$ cat src/rtl/filereg_tonet.sv
// filereg_tonet: serializes one 64-bit register-file response into a
// two-flit NoC packet, MSB word first (header), LSB word second (tail).
//
// Ports:
//   clk_i               clock
//   rst_i               synchronous active-high reset
//   filereg_s_tvalid_i  response valid
//   filereg_s_tready_o  response accepted (combinational)
//   filereg_s_tdata_i   response, [63:32] MSB word, [31:0] LSB word
//   filereg_s_tlast_i   always 1 from the filereg; ignored
//   network_valid_o     flit valid (registered)
//   network_ready_i     network accepts flit
//   network_data_o      {flit, flit_type, broadcast, vn_id}, flit in MSBs
module filereg_tonet #(
    parameter int unsigned FileRegIfDataWidth             = 64,
    parameter int unsigned NetworkIfFlitWidth             = 64,
    parameter int unsigned NetworkIfFlitTypeWidth         = 2,
    parameter int unsigned NetworkIfBroadcastWidth        = 1,
    parameter int unsigned NetworkIfVirtualNetworkIdWidth = 2,
    parameter int unsigned VirtualNetworkId               = 0,
    parameter int unsigned FlitTypeHeader                 = 0,
    parameter int unsigned FlitTypeTail                   = 2,
    localparam int unsigned NetworkIfDataWidth = NetworkIfFlitWidth + NetworkIfFlitTypeWidth
                                               + NetworkIfBroadcastWidth
                                               + NetworkIfVirtualNetworkIdWidth
) (
    input  logic                          clk_i,
    input  logic                          rst_i,
    input  logic                          filereg_s_tvalid_i,
    output logic                          filereg_s_tready_o,
    input  logic [FileRegIfDataWidth-1:0] filereg_s_tdata_i,
    input  logic                          filereg_s_tlast_i,
    output logic                          network_valid_o,
    input  logic                          network_ready_i,
    output logic [NetworkIfDataWidth-1:0] network_data_o
);

    localparam int unsigned WordWidth = 32;

    localparam logic [1:0] IDLE     = 2'd0;
    localparam logic [1:0] SEND_MSB = 2'd1;
    localparam logic [1:0] SEND_LSB = 2'd2;

    localparam logic [NetworkIfFlitTypeWidth-1:0] TypeHeader =
        NetworkIfFlitTypeWidth'(FlitTypeHeader);
    localparam logic [NetworkIfFlitTypeWidth-1:0] TypeTail =
        NetworkIfFlitTypeWidth'(FlitTypeTail);
    localparam logic [NetworkIfBroadcastWidth-1:0] BcastNone = '0;
    localparam logic [NetworkIfVirtualNetworkIdWidth-1:0] VnId =
        NetworkIfVirtualNetworkIdWidth'(VirtualNetworkId);

    logic [1:0]                    state_q, state_d;
    logic [FileRegIfDataWidth-1:0] hold_q, hold_d;
    logic                          valid_d;
    logic [NetworkIfDataWidth-1:0] data_q, data_d;
    logic [WordWidth-1:0]          word_d;
    logic [NetworkIfFlitTypeWidth-1:0] type_d;
    logic                          in_hs, net_hs;

    // tlast carries no information: every beat is a complete response
    logic unused_tlast;
    assign unused_tlast = filereg_s_tlast_i;

    // A new response can enter when idle, or when the tail flit leaves this cycle
    assign filereg_s_tready_o = !rst_i && ((state_q == IDLE) ||
                                           ((state_q == SEND_LSB) && network_ready_i));

    assign in_hs  = filereg_s_tvalid_i && filereg_s_tready_o;
    assign net_hs = network_valid_o && network_ready_i;

    // State register, holding register and registered flit outputs
    always_ff @(posedge clk_i) begin
        if (rst_i) begin
            state_q         <= IDLE;
            hold_q          <= '0;
            network_valid_o <= 1'b0;
            data_q          <= '0;
        end else begin
            state_q         <= state_d;
            hold_q          <= hold_d;
            network_valid_o <= valid_d;
            data_q          <= data_d;
        end
    end

    assign network_data_o = data_q;

    // Next state, next holding value and next flit contents
    always_comb begin
        state_d = state_q;
        hold_d  = hold_q;
        valid_d = 1'b0;
        word_d  = '0;
        type_d  = TypeHeader;
        data_d  = '0;

        case (state_q)
            IDLE: begin
                if (in_hs) begin
                    hold_d  = filereg_s_tdata_i;
                    state_d = SEND_MSB;
                end
            end
            SEND_MSB: begin
                if (net_hs) begin
                    state_d = SEND_LSB;
                end
            end
            SEND_LSB: begin
                if (net_hs) begin
                    if (in_hs) begin
                        hold_d  = filereg_s_tdata_i;
                        state_d = SEND_MSB;
                    end else begin
                        state_d = IDLE;
                    end
                end
            end
            default: state_d = IDLE;
        endcase

        if (state_d == SEND_MSB) begin
            valid_d = 1'b1;
            word_d  = hold_d[63:32];
            type_d  = TypeHeader;
        end else if (state_d == SEND_LSB) begin
            valid_d = 1'b1;
            word_d  = hold_d[31:0];
            type_d  = TypeTail;
        end

        if (valid_d) begin
            data_d = {NetworkIfFlitWidth'(word_d), type_d, BcastNone, VnId};
        end
    end

endmodule

$ cat config.mk
export PLATFORM = ihp-sg13g2
export DESIGN_NAME = filereg_tonet
export DESIGN_NICKNAME = d
export VERILOG_FILES = /design/src/rtl/filereg_tonet.sv
export SDC_FILE = /design/constraint.sdc
export NUM_CORES = 1
export LEC_CHECK = 0
export ABC_AREA = 0
export BUFFER_PORTS_ARGS = -buffer_cell sg13g2_buf_1
export CAP_MARGIN = 40
export CORE_UTILIZATION = 56
export DETAILED_ROUTE_END_ITERATION = 16
export PLACE_DENSITY_LB_ADDON = 0.15
export RECOVER_POWER = 50
export SYNTH_ARGS = -nofsm -noshare
export SYNTH_HDL_FRONTEND = slang
export SYNTH_SLANG_ARGS = --single-unit
$ cat constraint.sdc
create_clock -name clk_i -period 3.6 [get_ports clk_i]
set_clock_uncertainty 0.05 [all_clocks]
set_input_delay 1.08 -clock clk_i [delete_from_list [all_inputs] [get_ports clk_i]]
set_output_delay 1.08 -clock clk_i [all_outputs]
set_load 0.02 [all_outputs]
==> summary.txt, run 1 <==
Timing
  – Final hold vios: 0
  – Slew @ Worst Pin: 0.4588 ns
  – Setup repair after global routing missed its margin: no
  – Fin crit share: 73.35%
  – Final min period: between 2 and 3 ns
  – TNS Setup: 0 ns
  – Final Max Slew Viols: 0
  – # setup viols final: 0
  – Setup ws final: 0.9594 ns
  – Max-fanout violation count: 1
  – Fmax: 378.7 MHz
  – Max_slew headroom: 81.70%

Clock network
  – Cts repair resizes: 0
  – H-tree levels: 4
  – Num Clock Sinks: 100
  – Hold buffer count at cts: 0
  – Worst-skew pair later-pin latency: 0.34 ns
  – Post-CTS setup repair buffer count: 0
  – Clock buffer depth: 2
  – Root Buffer: buf_4
  – Total CTS buffers: 17
  – CTS tree: done
  – Clock-pin slew on the worst setup and hold paths: 0.04 ns

GRT
  – First-pass GRT wire length: about 25000 um
  – Busiest metal layer after global routing: Metal2
  – Vias in the first global route: 3564
  – Metal4 GRT Util: 0%
  – Metal2 Usage GRT: about 25%
  – Total Routing Usage GR: 9.266%
  – Initial antenna violation count: 0
  – Total grt overflow: 0
  – Metal3 Use GR: 13.29%
  – Largest net degree at the start of global routing: 17

Pwr
  – Pwr dens: 237.2 nW/um^2
  – Leakage power: between 300 and 400 nW
  – Flop pwr share: approximately two thirds
  – Comb pwr share: 7.4%
  – Net Switching: 0.3927 mW
  – Clock power share: a little over a quarter
  – Worst vdd ir: 0.005403 V
  – Sw Ratio: 16.59%
  – Cell-internal power: 1.974 mW

Detailed routing
  – Routed wire length: 15660 um
  – Post-DR vias/cell: between 5 and 6
  – Initial DRC count: 193
  – Drt drc: 0
  – Avg WL per Cell: ~24 um
  – DR pass1 iterations: 4
  – ANT nets after route: 0
  – Vias post-DR: 3254

Yosys
  – Synth cell types: 22
  – Post-synth top area share: 60.74%
  – Cells after synthesis: around 410
  – Avg Inst Size Synth: 19.62 um^2
  – Post-synthesis register bit count: 100
  – Synth top cells by count: dfrbpq_1, a21oi_1, buf_1
  – Cell area after synthesis: 8065 um^2
  – Primary FF master, synth: dfrbpq_1
  – Synth top area cells: dfrbpq_1, mux2_1, a21oi_1, buf_1, a21o_1
  – Leading area contributor after synthesis: dfrbpq_1
  – Sequential share of the synthesized area: 60.74%
  – Cell with the most instances after synthesis: dfrbpq_1
  – Yosys warning count: 1

Outcome
  – Status: finished, violations left
  – Failing checks: fanout limit

Finish
  – Fillers: 649
  – Antenna Cells: 0
  – Final Net Count: 709
  – Post-layout util: a little under three quarters
  – Area Overhead vs Synth: 23.73%
  – Fraction of layout cells with a size suffix above 1: 2.923%

Worst setup path
  – CP required: ~2.5 ns
  – Crit Path Category: input pin to output pin
  – Crit path DAT: around 1.5 ns
  – Startpoint types: input pin
  – Crit path max fanout: 3
  – CP Capture Type: output pin

Place
  – Placer Congestion: approximately 0.57
  – Detailed Place HPWL: 12520 um
  – Worst slack at placement: between 0.9 and 1 ns
  – IO buf count: 102

Die
  – Initial Utilization: 57.59%
  – Tapcells: 0
  – Top Ports: 140
  – Die Y: 155.0 um
  – Placement Rows: 31
  – Die Width: between 150 and 200 um
  – DIE AREA: 24030 um^2
  – Core ar.: 14010 um^2

Run
  – Max_cap viols: 0

Min path
  – HP Class: flop to flop
cell type report:
class                   count  area (um^2)  area share, %
inverters                   2        10.89         0.1091
tie cells                 136        987.0          9.891
clock inverters            12        65.32         0.6545
repair buffers            143         1041          10.44
clock buffers              17        391.9          3.927
multi-input cells         240         2584          25.89
flip-flops and latches    100         4899          49.09
layout by cell type, fill, tap and decap left out, types with 4 or more instances in the layout:
| master | n |
|---|---|
| mux2_1 | 33 |
| buf_8 | 16 |
| nor2_1 | 4 |
| inv_1 | 14 |
| a21oi_1 | 65 |
| nand3_1 | 32 |
| tiehi | 100 |
| nor2b_1 | 32 |
| tielo | 36 |
| buf_1 | 141 |
| o21ai_1 | 32 |
| dfrbpq_1 | 100 |
| a21o_1 | 32 |
per-layer routing:
layer / part of all wire [%] / routed length, um
Metal5: 0 / 0
Metal4: 2.3 / 358
Metal3: 41 / 6418
Metal2: 57 / 8883
critical path: stages:
cell    delay, ns
buf_1        0.07
nor2_1       0.12
and2_1       0.11
buf_1        0.13
final timing paths:
kind | start | to | slack [ns] | depth (start not counted)
worst min-delay path | hold_q[58] | hold_q[58] | 0.27 | 2
worst min register to register | hold_q[58] | hold_q[58] | 0.27 | 2
worst max-delay path | rst_i | filereg_s_tready_o | 0.96 | 4
worst max register to register | state_q[0] | network_data_o[14] | 1.62 | 7
stage by stage:
| step | hold slack (ns) | power, mW | instance area (um^2) | std cells |
|---|---|---|---|---|
| 2_1_floorplan | 0.2414 | 1.717 | 9038 | 545 |
| 3_3_place_gp | 0.2519 | 1.754 | 9536 | 621 |
| 3_5_place_dp | 0.2575 | 1.760 | 9536 | 621 |
| 4_1_cts | 0.2686 | 2.378 | 9994 | 650 |
| 5_1_grt | 0.2876 | 2.449 | 9979 | 650 |
| 6_report | 0.2698 | 2.367 | 9979 | 650 |
cells by family (layout without fill, tap and decap cells):
| family | after synthesis | after routing | share of synthesized area, % |
|---|---|---|---|
| muxes | 33 | 33 | 7.424 |
| AOI/OAI and AO/OA | 129 | 129 | 15.95 |
| other | 2 | 136 | 0.1800 |
| DFF | 100 | 100 | 60.74 |
| and+or+nand+nor | 78 | 78 | 8.841 |
| buffers and inverters | 69 | 174 | 6.862 |
registers in the layout, summed over array words and instances (netlist names):
| name | flops |
|---|---|
| network_valid_o | 1 |
| network_data_o | 33 |
| hold_q | 64 |
| state_q | 2 |
power groups by stage:
| stage | clock [mW] | combinational, mW | sequential, mW |
|---|---|---|---|
| 5_1_grt | 0.680 | 0.197 | 1.57 |
| 2_1_floorplan | 0 | 0.122 | 1.59 |
| 6_report | 0.620 | 0.176 | 1.57 |
| 3_3_place_gp | 0 | 0.168 | 1.59 |
| 4_1_cts | 0.634 | 0.173 | 1.57 |
| 3_5_place_dp | 0 | 0.172 | 1.59 |
Power figures use the tool's default switching activity.
==> run 2: changes to the inputs <==
- CORE_UTILIZATION: 56 -> 47
- clock period: 3.6 -> 2.25 ns (I/O delays scaled with it)
==> summary.txt, run 2 (synthesis results as in run 1) <==
Min path
  – Hold Crit Depth: 2 (unchanged)
  – HP Class: flop to flop
  – Critical hold path startpoint: hold_q[59]
  – Hold Path End: hold_q[59]

Worst setup path
  – CP Capture Type: flop
  – Crit path DAT: 2.04 ns (+0.53 ns)
  – Startpoint types: input pin
  – WP buf/inv: 2 (unchanged)
  – Worst path max stage delay: 0.30 ns (+0.17 ns)
  – Worst r2r src: state_q[0]
  – Critical-path cell with the highest stage delay: buf_1
  – Worst path top cell family by delay: simple AND/OR/NAND/NOR gates
  – Crit Path Category: input pin to flop
  – Worst flop-to-flop path endpoint: network_data_o[28]
  – CP required: 2.42 ns (-0.05 ns)
  – Worst r2r path cells: 6 (-1)
  – Critical path, cell by cell: buf_1 > nor2_1 > nand2_1 > nor2_1 > buf_1 > mux2_1 > a21o_1
  – Reg2Reg Setup Slack: 0.64 ns (-0.98 ns)
  – Crit path max fanout: 8 (+5)

GRT
  – Largest net degree at the start of global routing: 17 (unchanged)
  – Total grt overflow: 0 (unchanged)
  – Vias in the first global route: 3480 (-2.4%)
  – Total Routing Usage GR: 7.554% (-1.7 points)
  – Initial antenna violation count: 0 (unchanged)
  – First-pass GRT wire length: 23640 um (-4.2%)

Finish
  – Final instance area: 9992 um^2 (+0.13%)
  – Final Non-Filler Cells: 649 (-0.15%)
  – Largest Register: hold_q
  – Final Net Count: 708 (-0.14%)
  – Antenna Cells: 0 (unchanged)
  – Number of flip-flops in the largest register: 64 (unchanged)
  – Area Overhead vs Synth: 23.89%
  – Multi-input logic area: 2584 um^2 (unchanged)
  – Commonest non-fill, non-tap cell in the layout: buf_1
  – Register area: 4899 um^2 (unchanged)
  – Fraction of layout cells with a size suffix above 1: 2.928% (+0.0045 points)
  – Post-layout util: 59.55% (-12 points)
  – Fillers: 907 (+40%)
  – Most frequent cells in the layout: buf_1, dfrbpq_1, tiehi

Clock network
  – Hold buffer count at cts: 0 (unchanged)
  – Worst-skew pair later-pin latency: 0.33 ns (about the same)
  – H-tree levels: 4 (unchanged)
  – Post-CTS setup repair buffer count: 0 (unchanged)
  – Cts repair resizes: 0 (unchanged)
  – Clock buffer depth: 2 (unchanged)
  – Root Buffer: buf_4
  – Clock-pin slew on the worst setup and hold paths: 0.04 ns (about the same)
  – Total CTS buffers: 17 (unchanged)
  – CTS tree: done
  – Num Clock Sinks: 100 (unchanged)

Die
  – Die Width: 166.0 um (+7.1%)
  – DIE AREA: 27550 um^2 (+15%)
  – Initial Utilization: 48.06% (-9.5 points)
  – Placement Rows: 34 (+9.7%)
  – Tapcells: 0 (unchanged)
  – Top Ports: 140 (unchanged)
  – Core ar.: 16780 um^2 (+20%)
  – Die Y: 166.0 um (+7.1%)

Detailed routing
  – ANT nets after route: 0 (unchanged)
  – Routed wire length: 15070 um (-3.8%)
  – Avg WL per Cell: 23.22 um (-3.6%)
  – DR pass1 iterations: 4 (unchanged)
  – Initial DRC count: 114 (-41%)
  – Post-DR vias/cell: 4.961 (-0.89%)
  – Vias post-DR: 3220 (-1.0%)
  – Drt drc: 0 (unchanged)

Timing
  – Final Max Slew Viols: 0 (unchanged)
  – Max_slew headroom: 83.93% (+2.2 points)
  – Max-fanout violation count: 1 (unchanged)
  – Setup repair after global routing missed its margin: no
  – Final hold vios: 0 (unchanged)
  – Fin crit share: 82.99%
  – Fmax: 535.5 MHz
  – Final min period: 1.867 ns
  – Slew @ Worst Pin: 0.4030 ns (-0.05583 ns)
  – # setup viols final: 0 (unchanged)
  – TNS Setup: 0 ns (unchanged)

Run
  – Max_cap viols: 0 (unchanged)

Place
  – Placer Congestion: 0.5650 (-1.7%)
  – Placed cell count: 620 (-0.16%)
  – IO buf count: 102 (unchanged)
  – Detailed Place HPWL: 12000 um (-4.2%)
  – Placed inst area: 9549 um^2 (+0.13%)

Pwr
  – Pwr dens: 379.5 nW/um^2 (+60%)
  – Leakage power: 463.0 nW (+54%)
  – Worst vdd ir: 0.003398 V (-37%)

Outcome
  – Status: finished, violations left
  – Failing checks: fanout limit
-- run 2: cell types whose count changed in the layout (fill, tap and decap cells not counted) --
cell,before,now
buf_2,2,0
buf_8,16,17
buf_4,1,2
buf_1,141,140
-- run 2: cell type report --
type	count	share of cell area [%]
clock buffers	17	3.922
clock inverters	12	0.6537
inverters	2	0.1090
multi-input cells	240	25.86
flip-flops and latches	100	49.03
tie cells	136	9.878
repair buffers	142	10.55
-- run 2: how the worst max path moves through the flow --
stage / startpoint / endpoint / slack [ns] / cells past startpoint
finish: rst_i / network_data_o[28] / 0.38 / 7
floorplan: rst_i / filereg_s_tready_o / 0.60 / 2
detailed placement: rst_i / network_data_o[28] / 0.20 / 7
global route: rst_i / network_data_o[28] / 0.22 / 7
CTS: rst_i / filereg_s_tready_o / 0.35 / 4
global placement: rst_i / network_data_o[15] / 0.24 / 7
-- run 2: power breakdown --
group / internal [mW] / switching [mW]
combinational: 0.108 / 0.170
sequential: 2.50 / 0.0129
clock: 0.553 / 0.448
-- run 2: stage by stage --
step	hold slack [ns]	total power [mW]	worst slack [ns]
floorplan	0.2414	2.747	0.6003
global placement	0.2513	2.810	0.2420
detailed placement	0.2550	2.814	0.2005
CTS	0.2658	3.816	0.3547
global route	0.2863	3.924	0.2246
finish	0.2636	3.792	0.3826
-- run 2: worst register-to-register path: stages (launching register included) --
cell and delay, ns:
dfrbpq_1 0.19, nor2_1 0.12, nand2_1 0.20, nor2_1 0.29, buf_1 0.30, mux2_1 0.24, a21o_1 0.11
-- run 2: per-layer routing --
| layer | GRT usage (%) | wire [um] | vias to the layer above |
|---|---|---|---|
| Metal1 | - | - | 1795 |
| Metal2 | 19.47 | 8384 | 1399 |
| Metal3 | 11.66 | 6603 | 26 |
| Metal4 | 0 | 81 | 0 |
| Metal5 | 0 | 0 | - |
==> run 3: changes to the inputs <==
- clock period: 2.25 -> 1.5 ns (I/O delays scaled with it)
==> summary.txt, run 3 (synthesis results as in run 1) <==
Outcome
  – Status: finished, violations left
  – Failing checks: fanout limit

Die
  – Placement Rows: 34 (unchanged)
  – Core ar.: 16780 um^2 (unchanged)
  – Tapcells: 0 (unchanged)
  – Initial Utilization: 48.06% (unchanged)
  – DIE AREA: 27550 um^2 (unchanged)
  – Die Width: 166.0 um (unchanged)
  – Top Ports: 140 (unchanged)
  – Die Y: 166.0 um (unchanged)

Finish
  – Antenna Cells: 0 (unchanged)
  – Fillers: 891 (-1.8%)
  – Largest Register: hold_q
  – Commonest non-fill, non-tap cell in the layout: buf_1
  – Most frequent cells in the layout: buf_1, dfrbpq_1, tiehi
  – Area Overhead vs Synth: 28.12%
  – Number of flip-flops in the largest register: 64 (unchanged)
  – Fraction of layout cells with a size suffix above 1: 5.718% (+2.8 points)
  – Final Net Count: 741 (+4.7%)
  – Final instance area: 10330 um^2 (+3.4%)

GRT
  – Largest net degree at the start of global routing: 17 (unchanged)
  – Initial antenna violation count: 0 (unchanged)
  – Vias in the first global route: 3684 (+5.9%)
  – Total grt overflow: 0 (unchanged)
  – First-pass GRT wire length: 24340 um (+3.0%)
  – Total Routing Usage GR: 7.750% (+0.20 points)

Detailed routing
  – Wl on Metal2: 8461 um (+0.92%)
  – Routed wire length: 15400 um (+2.2%)
  – Metal3 routed WL: 6733 um (+2.0%)
  – Post-DR vias/cell: 4.894 (-1.4%)
  – Vias post-DR: 3338 (+3.7%)
  – ANT nets after route: 0 (unchanged)
  – Avg WL per Cell: 22.58 um (-2.8%)
  – Drt drc: 0 (unchanged)
  – Initial DRC count: 156 (+37%)
  – Metal4 Wirelength: 204 um (+150%)
  – DR pass1 iterations: 4 (unchanged)

Min path
  – HP Class: input pin to flop
  – Critical hold path startpoint: filereg_s_tdata_i[57]

Clock network
  – Worst-skew pair later-pin latency: 0.34 ns (about the same)
  – Cts repair resizes: 0 (unchanged)
  – Hold buffer count at cts: 0 (unchanged)
  – H-tree levels: 4 (unchanged)
  – Clock-pin slew on the worst setup and hold paths: 0.04 ns (about the same)
  – CTS tree: done
  – Root Buffer: buf_4
  – Num Clock Sinks: 100 (unchanged)
  – Post-CTS setup repair buffer count: 0 (unchanged)
  – Clock buffer depth: 2 (unchanged)
  – Total CTS buffers: 17 (unchanged)

Run
  – Max_cap viols: 0 (unchanged)

Worst setup path
  – Worst path max stage delay: 0.20 ns (-0.10 ns)
  – Worst path top cell family by delay: simple AND/OR/NAND/NOR gates
  – CP required: 1.00 ns (-1.42 ns)
  – Crit path DAT: 0.92 ns (-1.12 ns)
  – Crit Path Category: flop to output pin
  – CP Capture Type: output pin
  – WP buf/inv: 1 (-1)
  – Critical path, cell by cell: nor2_1 > and2_1 > buf_1
  – Critical-path cell with the highest stage delay: dfrbpq_1
  – Critical Path Source: state_q[0]
  – Worst r2r src: state_q[0]
  – Startpoint types: flop
  – Crit path max fanout: 3 (-5)

Timing
  – Slew @ Worst Pin: 0.2449 ns (-0.1580 ns)
  – Max-fanout violation count: 1 (unchanged)
  – Max_slew headroom: 90.23% (+6.3 points)
  – Setup repair after global routing missed its margin: no
  – Final min period: 1.425 ns
  – Final hold vios: 0 (unchanged)
  – Final Max Slew Viols: 0 (unchanged)
  – Fin crit share: 94.99%
  – TNS Setup: 0 ns (unchanged)
  – # setup viols final: 0 (unchanged)
  – Fmax: 701.8 MHz

Pwr
  – Total power draw: 5.696 mW (+50%)
  – Leakage power: 448.4 nW (-3.2%)
  – Worst vdd ir: 0.006953 V (+100%)
  – Pwr dens: 551.2 nW/um^2 (+45%)

Place
  – Placer Congestion: 0.5559 (-1.6%)
  – IO buf count: 102 (unchanged)
  – Placed inst area: 10000 um^2 (+4.7%)
  – Detailed Place HPWL: 12470 um (+3.9%)
## run 3: cell types whose count changed in the layout (fill, tap and decap cells not counted)
cell     previous run  this run
buf_2               0        14
buf_8              17        21
buf_4               2         3
buf_1             140       154
nand2_2             0         1
nand2_1             3         2
## run 3: path summary, 6_finish.rpt
kind              slack (ns)  cells past startpoint                 end
setup / recovery        0.08                      3  filereg_s_tready_o
hold / removal          0.25                      3          hold_q[57]
hold reg to reg         0.27                      2          hold_q[62]
setup reg to reg        0.12                      7   network_data_o[5]
## run 3: cell type report
class / count / area [um^2] / area share, %
Clock buffer: 17 / 391.9 / 3.793
Inverter: 2 / 10.89 / 0.1054
Tie cell: 136 / 987.0 / 9.552
Multi-Input combinational cell: 240 / 2587 / 25.04
Clock inverter: 12 / 65.32 / 0.6321
Timing Repair Buffer: 175 / 1392 / 13.47
Sequential cell: 100 / 4899 / 47.41
## run 3: worst min-delay path, stage by stage
cell	delay, ns
buf_1	0.05
nand3_1	0.04
a21oi_1	0.05
## run 3: metal layers
layer | track usage, % | vias to the layer above | part of all wire (%)
Metal5 | 0 | - | 0
Metal4 | 0.1150 | 0 | 1.3
Metal3 | 11.87 | 34 | 44
Metal2 | 19.98 | 1442 | 55
Metal1 | - | 1862 | -
## run 3: stage by stage
stage | hold slack [ns] | setup slack, ns | utilization (%) | instances
final | 0.2469 | 0.07513 | 61.58 | 682
after global routing | 0.2279 | 0.02208 | 61.58 | 682
after CTS | 0.2355 | 0.06339 | 62.33 | 682
after detailed placement | 0.2613 | -0.06310 | 59.60 | 653
after global placement | 0.2546 | -0.03039 | 59.60 | 653
after floorplan | 0.2414 | 0.1102 | - | 545
## run 3: report_power, final
group          total (mW)  internal [mW]  switching (mW)
registers            3.77           3.75          0.0193
logic               0.444          0.182           0.262
clock network        1.48          0.829           0.654
